File: config.mk
export PLATFORM = ihp-sg13g2
export DESIGN_NAME = mul16u_arb_ctrl
export DESIGN_NICKNAME = d
export VERILOG_FILES = /design/src/rtl/mul16u_arb_ctrl.sv
export SDC_FILE = /design/constraint.sdc
export NUM_CORES = 1
export LEC_CHECK = 0
export BUFFER_PORTS_ARGS = -buffer_cell sg13g2_buf_2
export CAP_MARGIN = 30
export CORE_MARGIN = 24
export CORE_UTILIZATION = 51
export DETAILED_ROUTE_END_ITERATION = 6
export PLACE_DENSITY_LB_ADDON = 0.12
export SLEW_MARGIN = 20
export SYNTH_ARGS = -nofsm -noshare
export SYNTH_HDL_FRONTEND = slang
export SYNTH_SLANG_ARGS = --single-unit
File: constraint.sdc
create_clock -name clk -period 1.7 [get_ports clk]
set_clock_uncertainty 0.1 [all_clocks]
set_input_delay 0.17 -clock clk [delete_from_list [all_inputs] [get_ports clk]]
set_output_delay 0.17 -clock clk [all_outputs]
set_load 0.02 [all_outputs]
File: src/rtl/mul16u_arb_ctrl.sv
// Round-robin front end that shares one external combinational 16x16 unsigned
// multiplier among N_REQ requesters. Two register stages surround the
// multiplier: S1 holds the selected operands (driving mul_a/mul_b) and S2
// captures the returned product for the response port.
//
// Handshakes: a transfer happens on a rising edge where valid and ready are
// both 1. A requester keeps valid and its operands stable until it sees its
// ready bit. rsp_valid, rsp_o and rsp_id hold still until rsp_ready.
module mul16u_arb_ctrl #(
    parameter int N_REQ = 4
) (
    input  logic                 clk,
    input  logic                 rst,
    input  logic [N_REQ-1:0]     req_valid,
    output logic [N_REQ-1:0]     req_ready,
    input  logic [16*N_REQ-1:0]  req_a,
    input  logic [16*N_REQ-1:0]  req_b,
    output logic [15:0]          mul_a,
    output logic [15:0]          mul_b,
    input  logic [31:0]          mul_o,
    output logic                 rsp_valid,
    input  logic                 rsp_ready,
    output logic [31:0]          rsp_o,
    output logic [2:0]           rsp_id,
    output logic [15:0]          ops_done
);

    localparam int IW = $clog2(N_REQ);

    logic          s1_valid;
    logic [2:0]    s1_id;
    logic [IW-1:0] ptr;

    logic          adv;
    logic          ld1;
    logic          gnt_any;
    logic [IW-1:0] gnt_idx;
    logic [IW:0]   cand_sum;
    logic [IW-1:0] cand;
    logic [15:0]   gnt_a;
    logic [15:0]   gnt_b;

    // S2 can take a new value when empty or being drained; S1 when empty or
    // when its content moves on into S2 this cycle.
    assign adv = !rsp_valid || rsp_ready;
    assign ld1 = !s1_valid || adv;

    // Round-robin search starting at ptr, wrapping modulo N_REQ.
    always_comb begin
        gnt_any  = 1'b0;
        gnt_idx  = '0;
        cand_sum = '0;
        cand     = '0;
        for (int k = 0; k < N_REQ; k++) begin
            cand_sum = {1'b0, ptr} + (IW+1)'(k);
            if (cand_sum >= (IW+1)'(N_REQ)) begin
                cand_sum = cand_sum - (IW+1)'(N_REQ);
            end
            cand = cand_sum[IW-1:0];
            if (!gnt_any && req_valid[cand]) begin
                gnt_any = 1'b1;
                gnt_idx = cand;
            end
        end
    end

    // Operand mux for the granted requester.
    always_comb begin
        gnt_a = '0;
        gnt_b = '0;
        for (int k = 0; k < N_REQ; k++) begin
            if (k == int'(gnt_idx)) begin
                gnt_a = req_a[16*k +: 16];
                gnt_b = req_b[16*k +: 16];
            end
        end
    end

    // One-hot accept, only when S1 can load and never during reset.
    always_comb begin
        req_ready = '0;
        if (ld1 && gnt_any && !rst) begin
            req_ready[gnt_idx] = 1'b1;
        end
    end

    // S1 stage and arbitration pointer; operands hold their last value when idle.
    always_ff @(posedge clk) begin
        if (rst) begin
            s1_valid <= 1'b0;
            s1_id    <= '0;
            mul_a    <= '0;
            mul_b    <= '0;
            ptr      <= '0;
        end else if (ld1) begin
            s1_valid <= gnt_any;
            if (gnt_any) begin
                mul_a <= gnt_a;
                mul_b <= gnt_b;
                s1_id <= 3'(gnt_idx);
                ptr   <= (gnt_idx == IW'(N_REQ-1)) ? '0 : gnt_idx + 1'b1;
            end
        end
    end

    // S2 stage captures the multiplier output unmodified.
    always_ff @(posedge clk) begin
        if (rst) begin
            rsp_valid <= 1'b0;
            rsp_o     <= '0;
            rsp_id    <= '0;
        end else if (adv) begin
            rsp_valid <= s1_valid;
            rsp_o     <= mul_o;
            rsp_id    <= s1_id;
        end
    end

    // Completed-response counter, saturating at all ones.
    always_ff @(posedge clk) begin
        if (rst) begin
            ops_done <= '0;
        end else if (rsp_valid && rsp_ready && (ops_done != 16'hFFFF)) begin
            ops_done <= ops_done + 16'd1;
        end
    end

endmodule
=== Word level (Yosys, flattened, before mapping) ===
Index checks and enable logic that the tools add are counted.

* Register bits after elaboration: 88
* Output and inout bits: 88

* $add $sub $neg: 9
* Order comparisons: 10
* Equal/unequal tests: 5
* Muxes and demuxes: 32
* Reductions and logical operators: 18

{| class="wikitable"
|+ Operator list
! kind !! number
|-
| 2-to-1 mux 16 bit || 8
|-
| 2-to-1 mux 2 bit || 9
|-
| adder 16 x 1 -> 16 bit, second input constant || 1
|-
| != test 16 bit, second input constant || 1
|-
| less-than comparator 2 x 3 -> 1 bit, second input constant || 5
|-
| greater-or-equal comparator 3 bit, second input constant || 3
|-
| 2-to-1 mux 1 bit || 9
|-
| binary-select mux 1 bit (select 2 bit) || 4
|-
| logical AND 1 bit || 8
|-
| subtractor 2 x 1 -> 2 bit, second input constant || 4
|-
| adder 2 x 2 -> 3 bit, second input constant || 2
|-
| zero test 1 bit || 6
|-
| equality test 2 bit, first input constant || 2
|-
| 2-to-1 mux 4 bit || 1
|-
| adder 2 x 1 -> 3 bit, second input constant || 1
|-
| greater-or-equal comparator 2 x 3 -> 1 bit, second input constant || 1
|-
| adder 2 x 1 -> 2 bit, second input constant || 1
|-
| demux 1 bit (select 2 bit) || 1
|-
| equality test 1 x 2 -> 1 bit, first input constant || 1
|-
| equality test 2 bit, second input constant || 1
|-
| greater-or-equal comparator 2 x 1 -> 1 bit, second input constant || 1
|-
| zero test 2 bit || 1
|-
| logical OR 1 bit || 2
|-
| AND reduction 2 bit || 1
|}

=== Logic depth before layout (Yosys ltp) ===
Gate-level depths: netlist (run 1).

* Word-level depth: 19
* Depth in mapped cells: 9

=== Worst setup path before layout (run 1) ===
No wires, ideal clock.

* Kind: register to register
* Start: register ops_done[3]
* End: register ops_done[14]
* Library setup time: 0.126 ns
* Data arrival time: 1.115 ns
* Setup slack: 0.360 ns
* Stages on the path, launching flop included: 8
* Period minus slack after synthesis: 1.340 ns
* Cells stage by stage: dfrbpq_1 > and4_1 > and4_1 > buf_4 > and3_2 > buf_8 > and4_1 > nor3_1

* Longest elaborated chain between the ends: 2

{| class="wikitable"
|+ Ends and longest elaborated chain
! what !! line !! RTL
|-
| from (decl) || 25 || <nowiki>output logic [15:0] ops_done</nowiki>
|-
| from (signal assigned) || 124 || <nowiki>ops_done <= ops_done + 16'd1;</nowiki>
|-
| parallel branches: the longest is 2 deep, another holds adder 16 x 1 -> 16 bit || -- ||
|}

Parallel ways; which one is timed is not known.
A chain may end at the register's enable or synchronous reset.

=== Final worst setup path (run 1) ===
* Start: register ptr[0]
* End: output req_ready[3]

* Longest elaborated chain between the ends: 19

{| class="wikitable"
|+ Ends and longest elaborated chain
! what !! line !! RTL
|-
| from (decl) || 32 || <nowiki>logic [IW-1:0] ptr;</nowiki>
|-
| from (signal assigned) || 101 || <nowiki>ptr <= (gnt_idx == IW'(N_REQ-1)) ? '0 : gnt_idx + 1'b1;</nowiki>
|-
| parallel branches: the longest is 18 deep, another holds adder 2 x 1 -> 3 bit || -- ||
|-
| 2-to-1 mux 4 bit (*) || 82 || <nowiki>if (ld1 && gnt_any && !rst) begin</nowiki>
|-
| to (decl) || 15 || <nowiki>output logic [N_REQ-1:0] req_ready,</nowiki>
|}

Every way passes the cells marked *. The select of a mux whose other input is x is not followed.

==> results.py, run 1 <==
metrics = {
    "worst_setup_path": {
        "critical_path_class": "flop to output port",
        "cp.required_ps": 1430,
        "r2r_slack_ps": 200,
        "cp_max_fo": 8,
        "crit_path_start_kind": "flop",
        "rr_worst_depth": 8,
        "r2r-end": "mul_a[10]",
        "worstReg2RegStart": "ptr[0]",
        "cp-end-kind": "output port",
        "crit_start": "ptr[0]",
        "worstPathArrival_ps": 1310,
        "cp-endpoint": "req_ready[3]",
    },
    "finish": {
        "fin_util": 0.732,
        "fill_cells": 927,
        "area_delta_synth_final_pct": 40.2,
        "design_area_um2": 14600,
        "finalNonFillerCells": 1097,
        "seqCellArea_um2": 4310,
        "n_antenna_cell": 0,
        "multi_input_area_um2": 5190,
        "nets": 1258,
        "drive_gt1_frac": 0.269,
    },
    "timing": {
        "fmax_ghz": 0.632,
        "fin_crit_sh": 0.931,
        "rsz0062_at_grt": "yes",
        "hold_violations": 0,
        "slew_headroom": 0.863,
        "slew_violations": 0,
        "drv_fanout": 1,
        "worstMarginPinSlew_ps": 344,
        "finalSetupViolCount": 0,
        "period_needed_ps": 1580,
        "tns_ps": 0,
    },
    "global_routing": {
        "metal4_usage": 0.000982,
        "busiest_layer": "Metal2",
        "use_metal2": 0.299,
        "grt_util_metal3": 0.179,
        "grt_max_degree": 17,
        "grt_pass1_wl_um": 47700,
        "grt.total_usage": 0.116,
        "overflow": 0,
        "antenna_found_initial": 0,
        "grt_pass1_vias": 6606,
    },
    "floorplan": {
        "ios": 255,
        "rows": 37,
        "core_um2": 20000,
        "dieWidth_um": 191,
        "start_util": 0.522,
        "die_area_um2": 36500,
        "tap_cells": 0,
        "dieHeight_um": 191,
    },
    "pwr": {
        "comb_power_share": 0.211,
        "p_clk_frac": 0.314,
        "p_leak_nw": 444,
        "swShare": 0.231,
        "p_seq_frac": 0.475,
        "ir_drop_v": 0.00879,
        "switchingPower_w": 0.00155,
        "p_per_area_nw_per_um2": 457,
        "p_int_w": 0.00514,
    },
    "yosys": {
        "ys_warn_count": 1,
        "netlist_instances": 672,
        "ys_seq_area_frac": 0.413,
        "synth_commonest_cells": "142 x nand2_1, 88 x dfrbpq_1, 52 x a21oi_1",
        "yosysMostFrequentCell": "nand2_1",
        "avgSynthCellArea_um2": 15.5,
        "yosys.area.top_type": "dfrbpq_1",
        "ys.flop_type": "dfrbpq_1",
        "synth.cell_area_um2": 10400,
        "yosys.area.top_type_share": 0.413,
        "synth_seq_cells": 88,
        "yosysUniqueCellTypes": 39,
        "yosys-top-cells-area": "dfrbpq_1 41%, nand2_1 9.9%, mux2_1 5.6%",
    },
    "clocking": {
        "clock_latency_ps": 300,
        "cts_buffers": 17,
        "clock_path_buffers": 2,
        "clk_pin_slew_ps": 30,
        "h-tree-depth": 4,
        "cts_tree": "done",
        "cts-root-buf": "buf_8",
        "clock-sinks": 88,
    },
    "status": {
        "status": "finished with violations",
        "violations": "fanout limit",
    },
    "worst_hold_path": {
        "hold_class": "input port to flop",
        "min-delay-start": "req_a[44]",
    },
    "detailed_routing": {
        "vias": 6592,
        "vias_per_cell": 6.01,
        "wl_um": 32500,
        "drc_errors": 0,
        "dr.pass1.iters": 4,
        "ant_nets": 0,
        "drt_iter0_drc": 616,
        "post_drt_wl_per_cell_um": 29.6,
    },
    "placed_design": {
        "postPlaceCellArea_um2": 13300,
        "numPortBuffers": 253,
        "place.gp.congestion": 0.594,
        "post-dp-hpwl_um": 25000,
        "dp.cells": 1033,
    },
    "run": {
        "max_cap_viol_count": 0,
    },
}
## cells in the final DEF, fill, tap and decap left out, types with 4 or more instances in the layout
master         synthesis  layout
buf_2                 10     260
nand2_1              142     142
buf_1                 44      89
tiehi                  1      88
dfrbpq_1              88      86
a21oi_1               52      52
nand3_1               39      39
and3_1                35      35
a221oi_1              33      33
a21o_1                33      33
mux2_1                32      32
nor4_1                32      32
a22oi_1               32      32
dlygate4sd3_1          0      32
inv_1                  9      17
buf_16                 2      16
nor2_1                13      13
and2_1                 8       8
nor3_1                 8       8
nor2b_1                5       5
o21ai_1                4       4
and4_1                 4       4
xnor2_1                4       4
buf_8                 12       4
## kinds of logic after synthesis
group / after synthesis / synth area share
AND/OR/NAND/NOR: 306 / 0.265
AO/OA/AOI/OAI: 155 / 0.169
flip-flops: 88 / 0.413
buffers and inverters: 84 / 0.0888
multiplexers: 32 / 0.0556
XOR/XNOR: 5 / 0.00695
other: 2 / 0.00139
## area by class of cell
cell class | count | share of cell area
Multi-Input combinational cell | 498 | 0.354
Sequential cell | 88 | 0.295
Timing Repair Buffer | 387 | 0.249
Clock buffer | 17 | 0.0512
Tie cell | 89 | 0.0441
Inverter | 10 | 0.00384
Clock inverter | 8 | 0.00298
## repair_timing
item / 4_1_cts / 5_1_grt
hold endpoints to repair: 32 / 0
gates resized for setup: 1 / 3
setup buffers: 3 / 4
setup endpoints to repair: 3 / 3
hold buffers: 32 / 0
pin swaps: 3 / 2
## routing by layer
metal   wire length, um  part of all wire
Metal5               10           0.00031
Metal4             1420             0.044
Metal3            14200              0.44
Metal2            16800              0.52
## metrics by stage
step / setup WS, ps / hold WS (ps) / power [W]
3_5_place_dp: 137 / 187 / 0.00452
4_1_cts: 34.5 / 13.1 / 0.00669
2_1_floorplan: 360 / 170 / 0.00407
5_1_grt: -0.0748 / 14.1 / 0.00693
6_report: 118 / 24.8 / 0.00669
3_3_place_gp: 193 / 181 / 0.00448
## power by group through the flow
stage                     Clock [W]  Combinational (W)  Sequential (W)
after floorplan                   0           0.000790         0.00328
after global placement            0            0.00130         0.00319
after detailed placement          0            0.00133         0.00320
after CTS                   0.00213            0.00139         0.00317
after global routing        0.00221            0.00153         0.00320
final                       0.00210            0.00141         0.00318
## worst max-delay path: stages (launching register included)
cell	delay, ps
dfrbpq_2	210
nor2b_1	90
or4_1	130
buf_1	170
buf_1	210
a21oi_1	100
buf_2	110
## how the worst min path moves through the flow
stage,slack (ps),depth (start not counted),endpoint
after global routing,10,4,mul_a[12]
after floorplan,170,2,rsp_valid
after CTS,10,4,mul_a[1]
final,20,4,mul_a[12]
after global placement,180,2,rsp_valid
after detailed placement,190,2,rsp_o[16]
## flip-flops by register name (all words and copies together), names as in the netlist
signal	cells
s1_valid	1
rsp_valid	1
ptr	2
mul_a	16
s1_id	2
rsp_id	2
rsp_o	32
ops_done	16
mul_b	16
(Power assumes the default switching activity.)
==> inputs of run 2 (changes only) <==
- CORE_MARGIN: 24 -> 17
==> run 2 against run 1 <==
  * The flow still finishes with violations (fanout limit)
  * Clock power barely moved
  * First-iteration DRC count fell by 26%
  * Worst setup slack got worse by 18 ps
  * Worst hold slack improved by 10 ps
  * Largest power group unchanged
  * Critical path depth rose by 1
  * Die area fell by 14%
  * Total power barely moved
  * Flip-flop and latch count did not move
  * Highest routed layer is now Metal4
  * Non-clock buffer count fell by 5
  * Largest cell class unchanged
==> results.py, run 2 (synthesis gave the netlist of run 1 again) <==
metrics = {
    "detailed_routing": {
        "dr.pass1.iters": 5,
        "drt_iter0_drc": 457,
        "ant_nets": 0,
        "drc_errors": 0,
        "wl_um": 29700,
        "wl_metal2_um": 15500,
        "vias_per_cell": 5.95,
        "routed-wl-metal3_um": 12700,
        "routed-wl-metal4_um": 1460,
        "vias": 6499,
        "post_drt_wl_per_cell_um": 27.2,
    },
    "worst_setup_path": {
        "r2r_slack_ps": 150,
        "cp_max_fo": 8,
        "crit_path_start_kind": "flop",
        "worstPathArrival_ps": 1330,
        "crit_start": "ptr[1]",
        "cp.required_ps": 1430,
        "r2r-end": "mul_b[11]",
        "worstReg2RegStart": "ptr[0]",
        "cp-endpoint": "req_ready[1]",
        "crit_chain": "inv_4, or4_1, nand2_2, buf_8, buf_4, and2_1, buf_2",
        "cpMaxStageDelayCell": "dfrbpq_2",
        "critical_path_class": "flop to output port",
        "rr_worst_depth": 8,
        "max_stage_delay_ps": 230,
        "cp-end-kind": "output port",
    },
    "timing": {
        "slew_violations": 0,
        "worstMarginPinSlew_ps": 307,
        "period_needed_ps": 1600,
        "tns_ps": 0,
        "slew_headroom": 0.877,
        "fmax_ghz": 0.625,
        "drv_fanout": 1,
        "fin_crit_sh": 0.941,
        "hold_violations": 0,
        "finalSetupViolCount": 0,
        "rsz0062_at_grt": "yes",
    },
    "finish": {
        "fill_cells": 910,
        "final_cell_mix": "261 x buf_2, 142 x nand2_1, 88 x tiehi",
        "largest_reg_flops": 32,
        "final_common_cell": "buf_2",
        "n_antenna_cell": 0,
        "largest-register": "rsp_o",
        "drive_gt1_frac": 0.275,
        "area_delta_synth_final_pct": 40.6,
        "finalNonFillerCells": 1092,
        "nets": 1253,
    },
    "floorplan": {
        "start_util": 0.524,
        "ios": 255,
        "core_um2": 19900,
        "dieHeight_um": 177,
        "dieWidth_um": 177,
        "rows": 37,
        "tap_cells": 0,
        "die_area_um2": 31400,
    },
    "global_routing": {
        "grt_pass1_wl_um": 44900,
        "grt.total_usage": 0.125,
        "grt_pass1_vias": 6453,
        "overflow": 0,
        "antenna_found_initial": 0,
        "grt_max_degree": 17,
    },
    "status": {
        "violations": "fanout limit",
        "status": "finished with violations",
    },
    "pwr": {
        "comb_power_share": 0.211,
        "power.total_w": 0.00668,
        "p_per_area_nw_per_um2": 455,
        "p_leak_nw": 442,
        "p_clk_frac": 0.313,
        "ir_drop_v": 0.00902,
        "p_int_w": 0.00516,
        "swShare": 0.228,
        "switchingPower_w": 0.00152,
        "p_seq_frac": 0.476,
    },
    "clocking": {
        "h-tree-depth": 4,
        "clock_path_buffers": 2,
        "clock_latency_ps": 300,
        "clock-sinks": 88,
        "clk_pin_slew_ps": 30,
        "cts_tree": "done",
        "cts-root-buf": "buf_8",
        "cts_buffers": 17,
    },
    "worst_hold_path": {
        "hold_class": "input port to flop",
        "min-delay-start": "req_a[42]",
        "holdPathStages": 4,
    },
    "placed_design": {
        "place.gp.congestion": 0.584,
        "dp.cells": 1030,
        "post-dp-hpwl_um": 23000,
        "numPortBuffers": 253,
    },
    "run": {
        "max_cap_viol_count": 0,
    },
}
run 2: what timing repair did:
| item | CTS | global route |
|---|---|---|
| setup buffers | 2 | 2 |
| hold endpoints to repair | 35 | 0 |
| gates resized for setup | 3 | 7 |
| hold buffers | 33 | 0 |
| endpoints found under the setup margin | 4 | 4 |
| pin swaps | 2 | 2 |
run 2: worst min path at each step:
stage and to:
2_1_floorplan rsp_valid, 3_3_place_gp rsp_valid, 3_5_place_dp rsp_valid, 4_1_cts mul_b[14], 5_1_grt mul_b[8], 6_report mul_a[10]
run 2: power by group through the flow:
stage	Clock (W)	Combinational [W]	Sequential, W
after floorplan	0	0.000790	0.00328
after CTS	0.00211	0.00138	0.00318
final	0.00209	0.00141	0.00318
after detailed placement	0	0.00133	0.00320
after global placement	0	0.00129	0.00320
after global routing	0.00219	0.00152	0.00320
run 2: final cells by class:
type / count / area [um^2] / area share
clock inverters: 8 / 43.5 / 0.00297
tie cells: 89 / 646 / 0.0440
inverters: 10 / 59.9 / 0.00408
multi-input cells: 498 / 5190 / 0.354
clock buffers: 17 / 749 / 0.0511
repair buffers: 382 / 3670 / 0.250
flip-flops and latches: 88 / 4310 / 0.294
run 2: through the flow:
step           hold WS (ps)  utilization  setup slack [ps]  instance area, um^2
2_1_floorplan           170            -               360                11100
3_3_place_gp            176        0.666               161                13300
3_5_place_dp            182        0.666               105                13300
4_1_cts                21.3        0.734              21.0                14600
5_1_grt                22.0        0.736             -10.7                14700
6_report               35.2        0.736              99.5                14700
run 2: routing by layer:
metal,vias up,part of all wire,GRT usage
Metal4,0,0.049,0.00548
Metal1,3240,-,-
Metal3,266,0.43,0.187
Metal5,-,0,0
Metal2,2993,0.52,0.322
run 2: worst max-delay path: cells and delay by family, from the launching register on:
kind,cells,cell delay (ps)
simple gates,3,420
buf+inv,4,390
flops,1,230
==> inputs of run 3 (changes only) <==
- ABC_AREA: not set -> 1
- CORE_UTILIZATION: 51 -> 50
==> run 3 against run 2 <==
  * The flow finishes with violations (fanout limit, setup timing)
  * Critical path depth is 7 higher
  * Sequential share of layout area is 0.34 points lower
  * Wire length fell by 3.8%
  * Worst setup slack got worse by 300 ps
  * Die area decreased by 5.2%
  * Cell area rose by 1.3%
  * Synthesized area is 8.2% lower
  * Fmax shrank 16%
  * Non-clock buffer count up 65
  * Largest power group is now combinational cells
==> results.py, run 3 <==
metrics = {
    "yosys": {
        "ys_seq_area_frac": 0.450,
        "synth_seq_cells": 88,
        "avgSynthCellArea_um2": 13.6,
        "synth.cell_area_um2": 9580,
        "yosys.area.top_type": "dfrbpq_1",
        "synth_commonest_cells": "112 x nand3_1, 88 x dfrbpq_1, 77 x a21oi_1",
        "ys.flop_type": "dfrbpq_1",
        "yosysMostFrequentCell": "nand3_1",
        "yosys-top-cells-area": "dfrbpq_1 45%, nand3_1 11%, a21oi_1 7.3%",
        "yosys.area.top_type_share": 0.450,
        "netlist_instances": 703,
        "ys_warn_count": 1,
        "yosysUniqueCellTypes": 27,
    },
    "global_routing": {
        "antenna_found_initial": 0,
        "grt_util_metal3": 0.172,
        "overflow": 0,
        "grt_max_degree": 17,
        "grt_pass1_vias": 6087,
        "busiest_layer": "Metal2",
        "grt.total_usage": 0.119,
        "use_metal2": 0.311,
        "grt_pass1_wl_um": 40100,
        "metal4_usage": 0.00982,
    },
    "worst_setup_path": {
        "cp_num_buf_inv": 6,
        "worstPathArrival_ps": 1630,
        "cp-end-kind": "output port",
        "cpMaxStageDelayCell": "dfrbpq_2",
        "crit_chain": "buf_8, inv_8, nor2_2, buf_1, nor3_1, a21oi_2, nand2_2, nand2_1, nor2b_1, nor2b_2, buf_8, buf_8, nor3_2, buf_2",
        "cp_max_fo": 7,
        "r2r-end": "mul_a[15]",
        "rr_worst_depth": 17,
        "r2r_slack_ps": -150,
        "crit_path_start_kind": "flop",
        "max_stage_delay_ps": 200,
        "critical_path_class": "flop to output port",
        "cp.required_ps": 1430,
        "worstReg2RegStart": "ptr[0]",
        "cp_top_family": "simple AND/OR/NAND/NOR gates",
        "worst_path_most_repeated_cell": "buf_8",
    },
    "clocking": {
        "clock_latency_ps": 340,
        "clock_path_buffers": 2,
        "h-tree-depth": 4,
        "clock-sinks": 88,
        "clk_pin_slew_ps": 40,
        "cts-root-buf": "buf_4",
        "cts_tree": "done",
        "cts_buffers": 17,
    },
    "worst_hold_path": {
        "min_to": "mul_a[0]",
        "holdPathStages": 5,
        "min-delay-start": "req_a[0]",
        "hold_class": "input port to flop",
    },
    "placed_design": {
        "post-dp-hpwl_um": 19900,
        "place.gp.congestion": 0.591,
        "dp.cells": 1081,
        "place_ws_ps": -75.6,
        "numPortBuffers": 253,
        "postPlaceCellArea_um2": 12700,
    },
    "pwr": {
        "p_int_w": 0.00693,
        "p_clk_frac": 0.121,
        "switchingPower_w": 0.00355,
        "ir_drop_v": 0.0148,
        "p_per_area_nw_per_um2": 705,
        "swShare": 0.339,
        "p_leak_nw": 369,
        "comb_power_share": 0.544,
        "p_seq_frac": 0.334,
    },
    "finish": {
        "area_delta_synth_final_pct": 55.2,
        "fill_cells": 784,
        "nets": 1370,
        "final_cell_mix": "283 x buf_2, 112 x nand3_1, 96 x buf_1",
        "final_common_cell": "buf_2",
        "multi_input_area_um2": 4490,
        "finalNonFillerCells": 1209,
        "n_antenna_cell": 0,
        "design_area_um2": 14900,
        "seqCellArea_um2": 4320,
        "largest-register": "rsp_o",
        "drive_gt1_frac": 0.330,
        "largest_reg_flops": 32,
        "fin_util": 0.793,
    },
    "timing": {
        "slew_headroom": 0.913,
        "rsz0062_at_grt": "yes",
        "setup_ws_ps": -201,
        "fmax_ghz": 0.526,
        "finalSetupViolCount": 37,
        "drv_fanout": 1,
        "worstMarginPinSlew_ps": 218,
        "slew_violations": 0,
        "period_needed_ps": 1900,
        "fin_crit_sh": 1.12,
        "hold_violations": 0,
    },
    "floorplan": {
        "ios": 255,
        "core_um2": 18700,
        "dieHeight_um": 172,
        "die_area_um2": 29700,
        "rows": 36,
        "start_util": 0.511,
        "tap_cells": 0,
        "dieWidth_um": 172,
    },
    "detailed_routing": {
        "ant_nets": 0,
        "post_drt_wl_per_cell_um": 23.6,
        "vias": 6379,
        "drt_iter0_drc": 373,
        "wl_um": 28500,
        "vias_per_cell": 5.28,
        "dr.pass1.iters": 4,
        "drc_errors": 0,
    },
    "run": {
        "max_cap_viol_count": 0,
    },
    "status": {
        "status": "finished with violations",
        "violations": "fanout limit, setup timing",
    },
}
==> run 3: cell count changes after synthesis, sizes merged, moves of 31 or more <==
| cell | before | now |
|---|---|---|
| nand3 | 39 | 112 |
| nor2b | 7 | 72 |
| inv | 10 | 71 |
| nand2 | 143 | 84 |
| o21ai | 4 | 54 |
| nor2 | 16 | 64 |
| and3 | 36 | 1 |
| a21o | 33 | 0 |
| a221oi | 33 | 0 |
| nor4 | 33 | 0 |
| mux2 | 32 | 0 |
| a22oi | 32 | 1 |
==> run 3: layout make-up <==
cell class              count  area share
repair buffers            447       0.307
multi-input cells         489       0.302
flip-flops and latches     88       0.291
tie cells                  89      0.0435
inverters                  71      0.0271
clock buffers              17      0.0264
clock inverters             8     0.00293
==> run 3: power groups by stage <==
stage	sequential, W	clock, W	combinational, W
after CTS	0.00350	0.00129	0.00466
final	0.00350	0.00127	0.00571
after global routing	0.00353	0.00137	0.00618
after global placement	0.00351	0	0.00402
after detailed placement	0.00352	0	0.00407
after floorplan	0.00368	0	0.00268
==> run 3: metrics by stage <==
stage               TNS [ps]  power, W  hold WS (ps)
floorplan                  0   0.00636           182
global placement        -814   0.00753           175
detailed placement      -894   0.00759           179
CTS                     -373   0.00945         0.685
global route           -8120    0.0111          5.21
finish                 -3290    0.0105          11.2
==> run 3: how the worst max path moves through the flow <==
stage | slack (ps) | startpoint | cells past startpoint | end
CTS | -110 | ptr[0] | 12 | req_ready[0]
floorplan | 160 | ops_done[2] | 10 | ops_done[1]
detailed placement | -80 | ptr[0] | 17 | mul_b[8]
global placement | -60 | ptr[0] | 16 | mul_a[5]
global route | -320 | ptr[0] | 14 | req_ready[0]
finish | -200 | ptr[0] | 14 | req_ready[0]
==> run 3: worst min-delay path: cells and delay by family <==
kind | cells | cell delay [ps]
and+or+nand+nor | 4 | 170
buffers and inverters | 1 | 50
==> run 3: logic make-up (layout without fill, tap and decap cells) <==
logic type             after synthesis  in the layout  synth area share
AND/OR/NAND/NOR                    349            349             0.313
AO/OA/AOI/OAI                      135            135             0.130
buffers and inverters              124            543            0.0981
flip-flops                          88             88             0.450
XOR/XNOR                             5              5           0.00758
other                                2             89           0.00152
==> run 3: metal layers <==
layer / routed length [um] / vias up
Metal5: 9 / -
Metal4: 1920 / 2
Metal3: 11100 / 290
Metal2: 15500 / 2814
Metal1: - / 3273
==> run 3: repair_timing <==
| item | in CTS | in global routing |
|---|---|---|
| hold endpoints to repair | 43 | 1 |
| hold buffers | 43 | 1 |
| setup buffers | 21 | 44 |
| pin swaps | 12 | 31 |
| gates resized for setup | 43 | 64 |
| endpoints found under the setup margin | 33 | 53 |
